[config.mk]
export PLATFORM = ihp-sg13g2
export DESIGN_NAME = packet_assembler
export DESIGN_NICKNAME = d
export VERILOG_FILES = /design/src/rtl/packet_assembler_pkg.sv /design/src/rtl/packet_assembler_xor_accum.sv /design/src/rtl/packet_assembler.sv
export SDC_FILE = /design/constraint.sdc
export NUM_CORES = 1
export LEC_CHECK = 0
export ABC_AREA = 0
export CORE_MARGIN = 22
export CORE_UTILIZATION = 66
export DETAILED_ROUTE_END_ITERATION = 10
export DONT_BUFFER_PORTS = 1
export PLACE_DENSITY_LB_ADDON = 0.25
export SYNTH_ARGS = -nofsm -noshare
export SYNTH_HDL_FRONTEND = slang
export SYNTH_SLANG_ARGS = --single-unit
[constraint.sdc]
create_clock -name clk -period 2.4 [get_ports clk]
set_input_delay 0.6 -clock clk [delete_from_list [all_inputs] [get_ports clk]]
set_output_delay 0.6 -clock clk [all_outputs]
set_load 0.02 [all_outputs]
[src/rtl/packet_assembler_pkg.sv]
// Shared definitions for the byte-serial operand packet format:
// width, sync word, field slices and receiver states.
package packet_assembler_pkg;

  localparam int PKT_W         = 152;
  localparam logic [15:0] HEADER = 16'hA55A;
  localparam int PAYLOAD_BYTES = 16;

  localparam int HDR_MSB = 151;
  localparam int HDR_LSB = 136;
  localparam int A_MSB   = 135;
  localparam int A_LSB   = 72;
  localparam int B_MSB   = 71;
  localparam int B_LSB   = 8;
  localparam int CK_MSB  = 7;
  localparam int CK_LSB  = 0;

  typedef enum logic [2:0] {
    HUNT0   = 3'd0,
    HUNT1   = 3'd1,
    PAYLOAD = 3'd2,
    CHECK   = 3'd3,
    HOLD    = 3'd4
  } state_e;

endpackage

[src/rtl/packet_assembler_xor_accum.sv]
// 8-bit running XOR with clear/load/enable; shared with the transmit-side packetizer.
// Priority is clear, then load, then accumulate.
module pkt_xor_accum (
  input  logic       clk,
  input  logic       rst,
  input  logic       clr,
  input  logic       load,
  input  logic [7:0] load_val,
  input  logic       en,
  input  logic [7:0] din,
  output logic [7:0] acc
);

  logic [7:0] acc_d, acc_q;

  // NOTE: every always_comb output gets a default first, so no path can infer a latch.
  always_comb begin
    acc_d = acc_q;
    if (clr)       acc_d = 8'h00;
    else if (load) acc_d = load_val;
    else if (en)   acc_d = acc_q ^ din;
  end

  // NOTE: state is updated with non-blocking assignments only; blocking here would race other flops.
  always_ff @(posedge clk) begin
    if (rst) acc_q <= 8'h00;
    else     acc_q <= acc_d;
  end

  assign acc = acc_q;

endmodule

[src/rtl/packet_assembler.sv]
// Byte-serial receiver: hunts for the sync word, collects operands A and B
// MSB-first, verifies the XOR checksum and holds the packet on a valid/ready port.
module packet_assembler
  import packet_assembler_pkg::*;
(
  input  logic             clk,
  input  logic             rst,
  input  logic [7:0]       in_data,
  input  logic             in_valid,
  output logic             in_ready,
  output logic [PKT_W-1:0] packet,
  output logic             pkt_valid,
  input  logic             pkt_ready,
  output logic             err_checksum
);

  localparam int OPS_W = A_MSB - B_LSB + 1;

  state_e           state_d, state_q;
  logic [3:0]       cnt_d, cnt_q;
  logic [OPS_W-1:0] ops_d, ops_q;
  logic [PKT_W-1:0] packet_d, packet_q;
  logic             err_d, err_q;

  logic       accept;
  logic       acc_clr, acc_load, acc_en;
  logic [7:0] acc;

  assign accept = in_valid && in_ready;

  pkt_xor_accum u_accum (
    .clk      (clk),
    .rst      (rst),
    .clr      (acc_clr),
    .load     (acc_load),
    .load_val (HEADER[15:8]),
    .en       (acc_en),
    .din      (in_data),
    .acc      (acc)
  );

  always_comb begin
    state_d  = state_q;
    cnt_d    = cnt_q;
    ops_d    = ops_q;
    packet_d = packet_q;
    err_d    = 1'b0;
    acc_clr  = 1'b0;
    acc_load = 1'b0;
    acc_en   = 1'b0;

    unique case (state_q)
      HUNT0: if (accept && in_data == HEADER[15:8]) begin
        acc_load = 1'b1;
        state_d  = HUNT1;
      end
      HUNT1: if (accept) begin
        if (in_data == HEADER[7:0]) begin
          acc_en  = 1'b1;
          cnt_d   = 4'd0;
          state_d = PAYLOAD;
        end else if (in_data == HEADER[15:8]) begin
          // Overlapping resync: a repeated high sync byte restarts the match.
          acc_load = 1'b1;
        end else begin
          acc_clr = 1'b1;
          state_d = HUNT0;
        end
      end
      PAYLOAD: if (accept) begin
        ops_d  = {ops_q[OPS_W-9:0], in_data};
        acc_en = 1'b1;
        if (cnt_q == 4'(PAYLOAD_BYTES - 1)) state_d = CHECK;
        else                                cnt_d   = cnt_q + 4'd1;
      end
      CHECK: if (accept) begin
        acc_clr = 1'b1;
        if (in_data == acc) begin
          packet_d[HDR_MSB:HDR_LSB] = HEADER;
          packet_d[A_MSB:B_LSB]     = ops_q;
          packet_d[CK_MSB:CK_LSB]   = in_data;
          state_d                   = HOLD;
        end else begin
          err_d   = 1'b1;
          state_d = HUNT0;
        end
      end
      HOLD: if (pkt_ready) state_d = HUNT0;
      default: state_d = HUNT0;
    endcase
  end

  always_ff @(posedge clk) begin
    if (rst) begin
      state_q  <= HUNT0;
      cnt_q    <= 4'd0;
      ops_q    <= '0;
      packet_q <= '0;
      err_q    <= 1'b0;
    end else begin
      state_q  <= state_d;
      cnt_q    <= cnt_d;
      ops_q    <= ops_d;
      packet_q <= packet_d;
      err_q    <= err_d;
    end
  end

  assign in_ready     = (state_q != HOLD);
  assign pkt_valid    = (state_q == HOLD);
  assign packet       = packet_q;
  assign err_checksum = err_q;

endmodule
After elaboration in Yosys (flattened, before gate mapping)
Index checks and enable logic that the tools add are counted.
{ "op_classes": {"bitwise": 3, "add_sub_neg": 1, "n_mux": 31, "n_eq_ne": 18, "n_reduce_logical": 12} }
{ "ops": {"columns": ["cell", "count"], "rows": [
  ["2-to-1 mux 3 bit", 9],
  ["2-to-1 mux 4 bit", 4],
  ["2-to-1 mux 8 bit", 2],
  ["case mux 3 bit (5 select lines)", 1],
  ["inequality test 2 bit, second input constant", 7],
  ["2-to-1 mux 1 bit", 11],
  ["equality test 8 x 7 -> 1 bit, second input constant", 1],
  ["equality test 8 bit", 1],
  ["equality test 8 bit, second input constant", 1],
  ["case mux 4 bit (2 select lines)", 1],
  ["XOR 8 bit", 1],
  ["AND reduction 7 bit", 1],
  ["equality test 3 x 2 -> 1 bit, second input constant", 2],
  ["inequality test 3 bit, second input constant", 2],
  ["case mux 1 bit (2 select lines)", 3],
  ["OR reduction 3 bit", 2],
  ["AND reduction 5 bit", 1],
  ["adder 4 x 1 -> 4 bit, second input constant", 1],
  ["equality test 4 bit, second input constant", 1],
  ["nonzero test 2 bit", 2],
  ["equality test 3 x 1 -> 1 bit, second input constant", 1],
  ["equality test 3 bit, second input constant", 1],
  ["logical NOT 3 bit", 1],
  ["AND reduction 3 bit", 1],
  ["5 further kinds", 7]
]} }
{ "word_totals": {"regBits": 281, "input_bits": 12, "output_inout_bits": 155, "word_cells": 72} }

Depth between registers and ports, before layout
Gate-level depths: netlist of the first run.
{ "depth": {"ltp_word": 6, "ltp_mapped": 9, "ltp_nobuf": 5} }

Cells and area by module
From an unflattened synthesis of the first run, not the netlist that was laid out.
{ "unflattened": {"cells_unflattened": 1316, "hier_area_um2": 23788.6} }
{ "modules_own_cells": {"columns": ["module", "cells_per_inst", "seq_area_each_um2", "n_inst", "area_per_inst_um2"], "rows": [
  ["packet_assembler", 1263, 13373.9, 1, 22915.9],
  ["pkt_xor_accum", 53, 391.9, 1, 872.7]
]} }

Worst setup path after synthesis of the first run
OpenSTA, ideal clock, no wires.
{ "synth_path": {"path_type": "input to register", "start": "in in_data[1]", "end": "reg packet_q[101] (netlist: packet[101])", "required_ps": 2272, "setup_slack_ps": 765, "path_stages": 9, "path_buffers": 4, "t_arrival_ps": 1506, "setup_ps": 128, "path_cell_list": "buf_16 -> xor2_1 -> nor4_2 -> and4_2 -> buf_16 -> buf_16 -> buf_16 -> nand2_2 -> a21oi_2"} }
{ "synth_between": {"elab_chain_cells": 2} }
{ "synth_lines": {"columns": ["item", "line", "rtl"], "rows": [
  ["from (decl)", "packet_assembler.sv:8", "input logic [7:0] in_data,"],
  ["equality test 8 bit", "packet_assembler.sv:78", "if (in_data == acc) begin"],
  ["AND reduction 3 bit (no line)", null, null],
  ["to (signal assigned)", "packet_assembler.sv:104", "packet_q <= packet_d;"],
  ["to (decl)", "packet_assembler.sv:22", "logic [PKT_W-1:0] packet_d, packet_q;"]
]} }
No other way between the ends.
A chain may end at the register's enable or synchronous reset.

Worst setup path in the final report of the first run
{ "layout_path": {"start": "in in_data[2]", "end": "reg packet_q[118] (netlist: packet[118])"} }
The elaborated chain is that of the path after synthesis.

==> reports/metrics.sh, run 1 <==
DIE_X_UM=232
PIN_COUNT_OF_THE_BIGGEST_NET_ENTERING_GLOBAL_ROUTING=275
GLOBALPLACE.CONGESTION=0.539
SYN_INST=1321
VIA_COUNT=9124
FMAXACHIEVABLE_MHz=547
CTS.REPAIR_TIMING.SETUP_BUFFER_COUNT=0
HOLD_START='ops_q[123]$_SDFFE_PP0P_'
REQ_TIME_CRIT_PATH_NS=2.58
TIMING.FINAL.MAX_SLEW_VIOLATIONS=0
DOMINANT_COMBINATIONAL_CELL_FAMILY_BY_AREA_AFTER_SYNTHESIS='simple AND/OR/NAND/NOR gates'
SYNTHESIS.AREA_SQ_MM=0.0233
GRT_ANTENNA_BEFORE_REPAIR=0
HP-CLASS='flop to flop'
FLOORPLAN.IO_PINS=167
GR-USAGE-ALL-LAYERS_PCT=10.0
FIN_WORST_SKEW_NS=0.00679
CRIT-REG2REG-LAUNCH='state_q[1]$_SDFFE_PP0P_'
POSTCTSHOLDBUFS=0
SYNTH.AREA.TOP_CELLS='sg13g2_dfrbpq_1 59%, sg13g2_nand2_1 16%, sg13g2_a21oi_1 9.3%'
CRITICAL_PATH.MAX_FANOUT=8
TRITONCTS='built'
DIE_Y_UM=232
HOLD_VIOLATIONS=0
GRT_SETUP_UNREPAIRED='no'
SLOWEST_STAGE='sg13g2_and4_2'
SKEW_PAIR_LATE_INSERTION_DELAY_NS=0.30
SYNTH.AREA.MUX_SHARE_PCT=0.545
LAYOUT_WORST_PATH_CYCLE_SHARE_PCT=76.2
SYNTH_COMPOUND_GATE_AREA_SHARE_PCT=12.3
GRT_OVERFLOW=0
REL_SLEW_SLACK_PCT=81.4
WORST_HOLD_PATH.ENDPOINT='packet[131]$_SDFFE_PP0P_'
SWITCHING_SHARE_PCT=13.7
TIMING.CRITICAL_PATH.CELLS='xor2_1 -> nor4_2 -> and4_2 -> buf_2 -> buf_1 -> buf_2 -> buf_1 -> nand2_2 -> a21oi_2'
P_LEAK_nW=668
HPWL_REPORTED_AT_THE_END_OF_DETAILED_PLACEMENT_UM=30000
FINALWIRELENGTH_UM=41100
SHARE_OF_THE_YOSYS_CHIP_AREA_BELONGING_TO_REGISTERS_PCT=59.1
NUMCTSBUFFERS=45
ITERATION_COUNT_OF_THE_INITIAL_DETAILED_ROUTING_PASS=4
VDD.IR_DROP.WORST_mV=11.3
DRT-INITIAL-DRC-COUNT=537
ROUTE.DETAILED.DRC=0
MIN_PATH_CELLS=2
YOSYS.AREA_SHARE.XOR_XNOR_PCT=0.623
SYN_AVG_CELL_AREA_SQ_UM=17.6
DATA_ARRIVAL_TIME_OF_THE_WORST_PATH_NS=2.01
SETUP.WORST_PATH.CLASS='input pin to flop'
CTS_RESIZED=0
PLACEMENT_ROWS=49
SETUP-TNS-FINAL_NS=0
DP_SLACK_NS=0.273
CTSHTREEMAXLEVEL=3
DRV_FANOUT=0
LAYOUT_CELL_SHARE_WITH_DRIVE_STRENGTH_BEYOND_1_PCT=9.04
YOSYS.CELL_TYPES.COUNT=32
OUTCOME='complete, no violations'
PORTBUFFERS=0
SYNTH_SIMPLE_GATE_AREA_SHARE_PCT=20.1
TIGHTESTPINTRANSITION_NS=0.465
POWER_REPORT.INTERNAL_TOTAL_mW=9.11
SYNTH_SEQ_CELLS=281
FP.COREAREA_SQ_MM=0.0348
POWER_PER_CELL_AREA_mW_PER_MM2=396
CLOCK_TREE.ROOT_CELL='sg13g2_buf_8'
CLKPWRFRAC_PCT=39.0
AREA_GROWTH_SYN_TO_LAYOUT_PCT=14.5
FINAL_CRITICAL_PATH_SETUP_SLACK_NS=0.571
FLOORPLAN.DIE_AREA_SQ_MM=0.0538
GRT_FIRST_PASS_WIRELENGTH_UM=64900
ANTENNA_CELLS=0
COUNT_OF_SYNTHESIS_STAGE_WARNINGS_FROM_YOSYS=1
GRT_PASS1_VIAS=9341
WORSTSETUPENDPOINTTYPE='flop'
SETUP_VIOL=0
R2R_END='packet[118]$_SDFFE_PP0P_'
POST-SYNTH-TOP-AREA-CELL='sg13g2_dfrbpq_1'
INITIAL_UTILIZATION_PCT=67.0
REG_POWER_SHARE_PCT=60.1
VIA_PER_INST=5.53
TAPCELL.INSERTED=0
POWER.SHARE.COMBINATIONAL_PCT=0.9
WORST_SETUP_SLACK_FOR_REGISTER_TO_REGISTER_PATHS_NS=0.63
MAXIMUM_BUFFER_DEPTH_OF_THE_CLOCK_TREE=3
SYNTH_TOP_AREA_SHARE_PCT=59.1
CLKTRANSATPATHREGS_NS=0.03
DRV.MAX_CAP_VIOLATION_COUNT=0
WORST-R2R-CELL-COUNT=9
ANTENNA_NETS_POST_ROUTE=0
LAYOUT.NETS=1657
DESIGN_POWER_TOTAL_mW=10.6
LAYOUT_MIN_CYCLE_TIME_NS=1.83
TRITONCTS_NUM_SINKS=281
P_SWITCHING_mW=1.45
CRIT_PATH_START_KIND='input pin'
MAX_STAGE_DELAY_NS=0.25
WL_PER_CELL_UM=24.9
[power groups by stage]
| stage | logic (mW) | clock network [mW] | registers (mW) |
|---|---|---|---|
| after floorplan | 0.120 | 0 | 6.40 |
| after global placement | 0.0765 | 0 | 6.40 |
| after detailed placement | 0.0781 | 0 | 6.40 |
| after CTS | 0.0788 | 4.14 | 6.35 |
| after global routing | 0.105 | 4.31 | 6.35 |
| final | 0.0910 | 4.12 | 6.35 |
[stage by stage]
step	hold slack, ns	cell area, sq um	std cells	util [%]
after floorplan	0.275	25400	1608	-
after CTS	0.297	26700	1649	76.8
after detailed placement	0.289	24600	1598	70.8
after global placement	0.284	24600	1597	70.8
after global routing	0.306	26700	1649	76.8
final	0.291	26700	1649	76.8
[registers in the layout, indices dropped and copies added (netlist names)]
register	cells
err_checksum	1
u_accum.acc	8
cnt_q	4
state_q	3
ops_q	128
packet	137
[placed cells by master, fill, tap and decap left out, types with 2 or more instances in the layout]
cell type,netlist,layout
sg13g2_dfrbpq_1,281,281
sg13g2_inv_1,12,13
sg13g2_nand4_1,4,4
sg13g2_a21oi_1,239,239
sg13g2_nand2_1,502,502
sg13g2_and3_1,4,4
sg13g2_buf_1,55,95
sg13g2_mux2_1,7,7
sg13g2_a221oi_1,5,5
sg13g2_o21ai_1,3,3
sg13g2_nor3_1,6,6
sg13g2_nor4_2,3,3
sg13g2_nand3_1,2,2
sg13g2_buf_8,21,10
sg13g2_nand3b_1,3,3
sg13g2_buf_2,19,8
sg13g2_tiehi,1,281
sg13g2_nand2b_1,7,7
sg13g2_buf_16,7,41
sg13g2_xor2_1,10,10
sg13g2_nand2_2,40,40
sg13g2_a21oi_2,41,41
sg13g2_and2_1,6,6
sg13g2_nor2b_1,9,9
sg13g2_buf_4,16,4
sg13g2_tielo,1,8
sg13g2_nor2_1,12,12
[per-layer routing]
layer,vias to the layer above,global-route usage [%],wire length [um]
Metal4,2,0,773
Metal2,4096,26.7,23100
Metal5,-,0,35
Metal1,4867,-,-
Metal3,159,14.8,17200
[how the worst max path moves through the flow]
stage,to,from,slack [ns],cells after the start
after floorplan,packet[101]$_SDFFE_PP0P_,in_data[1],0.77,9
after global placement,packet[104]$_SDFFE_PP0P_,in_data[2],0.44,8
after detailed placement,packet[118]$_SDFFE_PP0P_,in_data[2],0.27,9
after CTS,packet[118]$_SDFFE_PP0P_,in_data[2],0.57,9
after global routing,ops_q[23]$_SDFFE_PP0P_,state_q[1]$_SDFFE_PP0P_,0.45,7
final,packet[118]$_SDFFE_PP0P_,in_data[2],0.57,9
[cell type report]
type                            count  area (sq um)
Clock buffer                       50          2070
Clock inverter                      1          5.44
Fill cell                        1357          8080
Inverter                           12          65.3
Multi-Input combinational cell    908          7830
Sequential cell                   281         13800
Tie cell                          289          2100
Timing Repair Buffer              108           844
[critical path: cells and delay by family]
kind | cells | cell delay [ns]
buffers and inverters | 4 | 0.66
AND/OR/NAND/NOR | 3 | 0.58
AO/OA/AOI/OAI | 1 | 0.06
XOR/XNOR | 1 | 0.10
[synth_stat cells, drive strengths merged]
library cell	instances
or2	1
buf	118
mux2	7
and2	6
nor2	12
tielo	1
a221oi	5
or4	1
dfrbpq	281
nor3	6
xor2	10
a22oi	1
nor4	3
nand3b	3
o21ai	3
nor2b	10
a21oi	280
nand3	2
tiehi	1
inv	12
and3	4
and4	1
nand4	4
nand2b	7
nand2	542
[cells by family after synthesis]
logic type | after synthesis
and+or+nand+nor | 602
AOI/OAI and AO/OA | 289
DFF | 281
buffers and inverters | 130
xor gates and xnor gates | 10
muxes | 7
other | 2
No activity file was read; power rests on OpenSTA's default activity.
==> run 2, diff against run 1 <==
Settings changed: CORE_UTILIZATION 66 to 62.
Clock period 2.4 ns to 1.7 ns, I/O delays scaled along.
==> reports/metrics.sh, run 2 (synthesized netlist as in run 1, its figures left out) <==
HPWL_REPORTED_AT_THE_END_OF_DETAILED_PLACEMENT_UM=30500
TIMING.CRITICAL_PATH.CELLS='nor2b_2 -> and3_1 -> nand4_1 -> buf_8 -> buf_1 -> buf_4 -> nand2_1 -> a21oi_1'
COMMONEST_CELLS_AFTER_ROUTING_FILL_AND_TAPS_ASIDE='502 x sg13g2_nand2_1, 281 x sg13g2_dfrbpq_1, 281 x sg13g2_tiehi'
TRITONCTS_NUM_SINKS=281
ANTENNA_CELLS=0
PIN_COUNT_OF_THE_BIGGEST_NET_ENTERING_GLOBAL_ROUTING=275
INITIAL_UTILIZATION_PCT=62.5
AREA_GROWTH_SYN_TO_LAYOUT_PCT=16.4
TIGHTESTPINTRANSITION_NS=0.344
OUTCOME='complete, no violations'
FINAL_WORST_HOLD_SLACK_NS=0.195
CRITICAL_PATH.MAX_FANOUT=8
SETUP.WORST_PATH.CLASS='flop to flop'
SETUP-TNS-FINAL_NS=0
GRT_PASS1_VIAS=9603
GRT_ANTENNA_BEFORE_REPAIR=0
GRT_FIRST_PASS_WIRELENGTH_UM=64700
PLACEMENT_ROWS=51
SKEW_PAIR_LATE_INSERTION_DELAY_NS=0.31
FLOORPLAN.DIE_AREA_SQ_MM=0.0566
TAPCELL.INSERTED=0
LAYOUT_WORST_PATH_CYCLE_SHARE_PCT=90.3
ANTENNA_NETS_POST_ROUTE=0
ROUTE.DETAILED.DRC=0
REQ_TIME_CRIT_PATH_NS=1.89
GLOBALPLACE.CONGESTION=0.536
HP-CLASS='input pin to flop'
DESIGN_POWER_TOTAL_mW=14.9
FMAXACHIEVABLE_MHz=652
WL_PER_CELL_UM=24.6
CRIT_PATH_START_KIND='flop'
FLIP_FLOP_COUNT_OF_THE_LARGEST_REGISTER_ALL_COPIES_AND_WORDS_ADDED=137
FINAL.FILL_COUNT=1621
DRV_FANOUT=0
TRITONCTS='built'
TIMING.FINAL.MAX_SLEW_VIOLATIONS=0
NUMBER_OF_PLACED_INSTANCES_TAPS_INCLUDED=1605
ITERATION_COUNT_OF_THE_INITIAL_DETAILED_ROUTING_PASS=4
CRITPATHBUFINV=3
SETUP_VIOL=0
CTS.REPAIR_TIMING.SETUP_BUFFER_COUNT=0
GRT_OVERFLOW=0
LAYOUT_CELL_SHARE_WITH_DRIVE_STRENGTH_BEYOND_1_PCT=10.7
CTS_RESIZED=0
LAYOUT_MIN_CYCLE_TIME_NS=1.53
CTSHTREEMAXLEVEL=3
P_LEAK_nW=794
POSTCTSHOLDBUFS=0
MAX_STAGE_DELAY_NS=0.25
VIA_COUNT=9072
POSTLAYOUTCOREUTIL_PCT=72.7
FINAL_CELL_COUNT_NO_FILL=1656
FP.COREAREA_SQ_MM=0.0373
LAYOUT_COMMONEST_CELL='sg13g2_nand2_1'
FLOORPLAN.IO_PINS=167
DATA_ARRIVAL_TIME_OF_THE_WORST_PATH_NS=1.72
FINALWIRELENGTH_UM=40700
SLOWEST_STAGE='sg13g2_dfrbpq_1'
REL_SLEW_SLACK_PCT=86.3
WORST_SETUP_SLACK_FOR_REGISTER_TO_REGISTER_PATHS_NS=0.17
VDD.IR_DROP.WORST_mV=18.3
GRT_SETUP_UNREPAIRED='no'
DRV.MAX_CAP_VIOLATION_COUNT=0
DRT-INITIAL-DRC-COUNT=510
NUMCTSBUFFERS=45
CLKTRANSATPATHREGS_NS=0.03
VIA_PER_INST=5.48
LAYOUT.NETS=1664
HOLD_VIOLATIONS=0
POWER_PER_CELL_AREA_mW_PER_MM2=550
CRIT_FAMILY='simple AND/OR/NAND/NOR gates'
GR-USAGE-ALL-LAYERS_PCT=9.46
MAXIMUM_BUFFER_DEPTH_OF_THE_CLOCK_TREE=3
FIN_WORST_SKEW_NS=0.0108
CLOCK_TREE.ROOT_CELL='sg13g2_buf_8'
PORTBUFFERS=0
WORSTSETUPENDPOINTTYPE='flop'
DIE_X_UM=238
DIE_Y_UM=238
## run 2: changes by cell type in the layout (fill, tap and decap cells not counted), sizes merged
cell / change
buf: +7
## run 2: final cells by class
cell class	instances	area, sq um	share of cell area [%]
clock buffer	50	2070	7.64
multi-input combinational	908	7830	28.9
timing repair buffer	115	1280	4.72
sequential	281	13800	50.8
clock inverter	1	5.44	0.0201
inverter	12	65.3	0.241
tie	289	2100	7.73
## run 2: power breakdown
group	internal (mW)	switching, mW
Clock	3.88	1.93
Combinational	0.0217	0.105
Sequential	8.96	0.00317
Total	12.9	2.04
## run 2: routing by layer
| metal | global-route usage [%] | up-vias | routed length [um] |
|---|---|---|---|
| Metal2 | 23.6 | 4073 | 21900 |
| Metal3 | 15.2 | 117 | 18200 |
| Metal4 | 0 | 0 | 627 |
| Metal5 | 0 | - | 0 |
| Metal1 | - | 4882 | - |
## run 2: metrics by stage
stage | area [sq um] | setup WS, ns
after CTS | 27100 | 0.200
after detailed placement | 25000 | 0.0548
after global placement | 25000 | 0.126
after floorplan | 25400 | 0.240
after global routing | 27100 | 0.0649
final | 27100 | 0.165
## run 2: final timing paths
check	from	end	cells after the start
max	state_q[1]$_SDFFE_PP0P_	packet[1]$_SDFFE_PP0P_	8
min	rst	packet[41]$_SDFFE_PP0P_	1
max reg2reg	state_q[1]$_SDFFE_PP0P_	packet[1]$_SDFFE_PP0P_	8
min reg2reg	ops_q[120]$_SDFFE_PP0P_	packet[128]$_SDFFE_PP0P_	2
## run 2: worst register-to-register path, stage by stage (launching register included)
cell             delay, ns
sg13g2_dfrbpq_1       0.25
sg13g2_nor2b_2        0.18
sg13g2_and3_1         0.21
sg13g2_nand4_1        0.25
sg13g2_buf_8          0.16
sg13g2_buf_1          0.12
sg13g2_buf_4          0.12
sg13g2_nand2_1        0.05
sg13g2_a21oi_1        0.07
==> run 3, diff against run 2 <==
Settings changed: BUFFER_PORTS_ARGS set to -buffer_cell sg13g2_buf_2, CORE_UTILIZATION 62 to 58, DONT_BUFFER_PORTS 1 to not set.
==> reports/metrics.sh, run 3 (synthesized netlist as in run 1, its figures left out) <==
TAPCELL.INSERTED=0
SETUP_VIOL=0
NUMCTSBUFFERS=45
HOLD_VIOLATIONS=0
FINALWIRELENGTH_UM=43900
INITIAL_UTILIZATION_PCT=59.2
DIE_Y_UM=244
GRT_OVERFLOW=0
WL_PER_CELL_UM=23.4
VIA_COUNT=9933
CLKTRANSATPATHREGS_NS=0.02
REL_SLEW_SLACK_PCT=87.5
TRITONCTS='built'
CRIT_PATH_START_KIND='flop'
GRT_PASS1_VIAS=10400
FP.COREAREA_SQ_MM=0.0393
ROUTE.DETAILED.DRC=0
CTS_RESIZED=0
DRV_FANOUT=0
COMMONEST_CELLS_AFTER_ROUTING_FILL_AND_TAPS_ASIDE='502 x sg13g2_nand2_1, 281 x sg13g2_dfrbpq_1, 281 x sg13g2_tiehi'
POSTCTSHOLDBUFS=0
FINAL_WORST_HOLD_SLACK_NS=0.290
LAYOUT_CELL_SHARE_WITH_DRIVE_STRENGTH_BEYOND_1_PCT=18.8
PIN_COUNT_OF_THE_BIGGEST_NET_ENTERING_GLOBAL_ROUTING=9
HP-CLASS='flop to flop'
FLOORPLAN.DIE_AREA_SQ_MM=0.0597
GRT_ANTENNA_BEFORE_REPAIR=0
DRV.MAX_CAP_VIOLATION_COUNT=0
DRT-INITIAL-DRC-COUNT=462
HPWL_REPORTED_AT_THE_END_OF_DETAILED_PLACEMENT_UM=34200
LAYOUT_WORST_PATH_CYCLE_SHARE_PCT=89.8
ANTENNA_NETS_POST_ROUTE=0
FINAL.FILL_COUNT=1723
FLOORPLAN.IO_PINS=167
SETUP-TNS-FINAL_NS=0
FLIP_FLOP_COUNT_OF_THE_LARGEST_REGISTER_ALL_COPIES_AND_WORDS_ADDED=137
TRITONCTS_NUM_SINKS=281
FIN_WORST_SKEW_NS=0.00573
TIGHTESTPINTRANSITION_NS=0.312
CLOCK_TREE.ROOT_CELL='sg13g2_buf_8'
MAXIMUM_BUFFER_DEPTH_OF_THE_CLOCK_TREE=3
DATA_ARRIVAL_TIME_OF_THE_WORST_PATH_NS=1.10
PLACEMENT_ROWS=52
PORTBUFFERS=158
WORSTSETUPENDPOINTTYPE='output port'
LAYOUT_MIN_CYCLE_TIME_NS=1.53
GRT_FIRST_PASS_WIRELENGTH_UM=69100
TIMING.FINAL.MAX_SLEW_VIOLATIONS=0
GLOBALPLACE.CONGESTION=0.522
ANTENNA_CELLS=0
AREA_GROWTH_SYN_TO_LAYOUT_PCT=24.4
SETUP.WORST_PATH.CLASS='flop to output port'
GRT_SETUP_UNREPAIRED='no'
ITERATION_COUNT_OF_THE_INITIAL_DETAILED_ROUTING_PASS=5
SKEW_PAIR_LATE_INSERTION_DELAY_NS=0.31
GR-USAGE-ALL-LAYERS_PCT=9.76
FMAXACHIEVABLE_MHz=655
VIA_PER_INST=5.31
LAYOUT.NETS=1879
OUTCOME='complete, no violations'
CTS.REPAIR_TIMING.SETUP_BUFFER_COUNT=0
REQ_TIME_CRIT_PATH_NS=1.27
P_LEAK_nW=824
VDD.IR_DROP.WORST_mV=20.3
CRITICAL_PATH.MAX_FANOUT=8
CTSHTREEMAXLEVEL=3
LAYOUT_COMMONEST_CELL='sg13g2_nand2_1'
POWER_PER_CELL_AREA_mW_PER_MM2=519
DIE_X_UM=244
==> run 3: report_power, final <==
part,switching (mW),internal [mW]
Combinational,0.189,0.0539
Sequential,0.00315,8.96
Clock,1.95,3.88
Total,2.14,12.9
==> run 3: path summary, 6_finish.rpt <==
check / endpoint / slack [ns] / depth (start not counted) / from
worst min-delay path: packet[137]$_SDFFE_PP0P_ / 0.29 / 2 / packet[137]$_SDFFE_PP0P_
worst min register to register: packet[137]$_SDFFE_PP0P_ / 0.29 / 2 / packet[137]$_SDFFE_PP0P_
worst max-delay path: in_ready / 0.17 / 5 / state_q[0]$_SDFFE_PP0P_
worst max register to register: packet[80]$_SDFFE_PP0P_ / 0.26 / 7 / state_q[1]$_SDFFE_PP0P_
==> run 3: stage by stage <==
step                      power, mW  cells  utilization, %  worst slack (ns)  instance area [sq um]
after floorplan                9.21   1608               -             0.240                  25400
after global placement         9.26   1819            68.4            0.0397                  26900
after detailed placement       9.27   1820            68.4         -0.000149                  26900
after CTS                      15.1   1871            73.7             0.162                  29000
after global routing           15.3   1871            73.7            0.0755                  29000
final                          15.0   1871            73.7             0.173                  29000
==> run 3: final cells by class <==
type / count / area [sq um] / share of cell area, %
clock inverters: 1 / 5.44 / 0.0188
inverters: 12 / 65.3 / 0.225
clock buffers: 50 / 2070 / 7.15
tie cells: 289 / 2100 / 7.23
multi-input cells: 908 / 7830 / 27.0
flip-flops and latches: 281 / 13800 / 47.5
repair buffers: 330 / 3150 / 10.9
==> run 3: critical path, cell delays in order (launching register included) <==
cell and delay [ns]:
sg13g2_dfrbpq_1 0.21, sg13g2_buf_1 0.16, sg13g2_nor2_1 0.10, sg13g2_and2_1 0.18, sg13g2_inv_1 0.05, sg13g2_buf_2 0.10
==> run 3: metal layers <==
metal   GRT usage, %  up-vias  wire, um
Metal1             -     5314         -
Metal2          25.5     4430     24300
Metal3          14.7      184     18500
Metal4             0        5      1040
Metal5             0        -        28
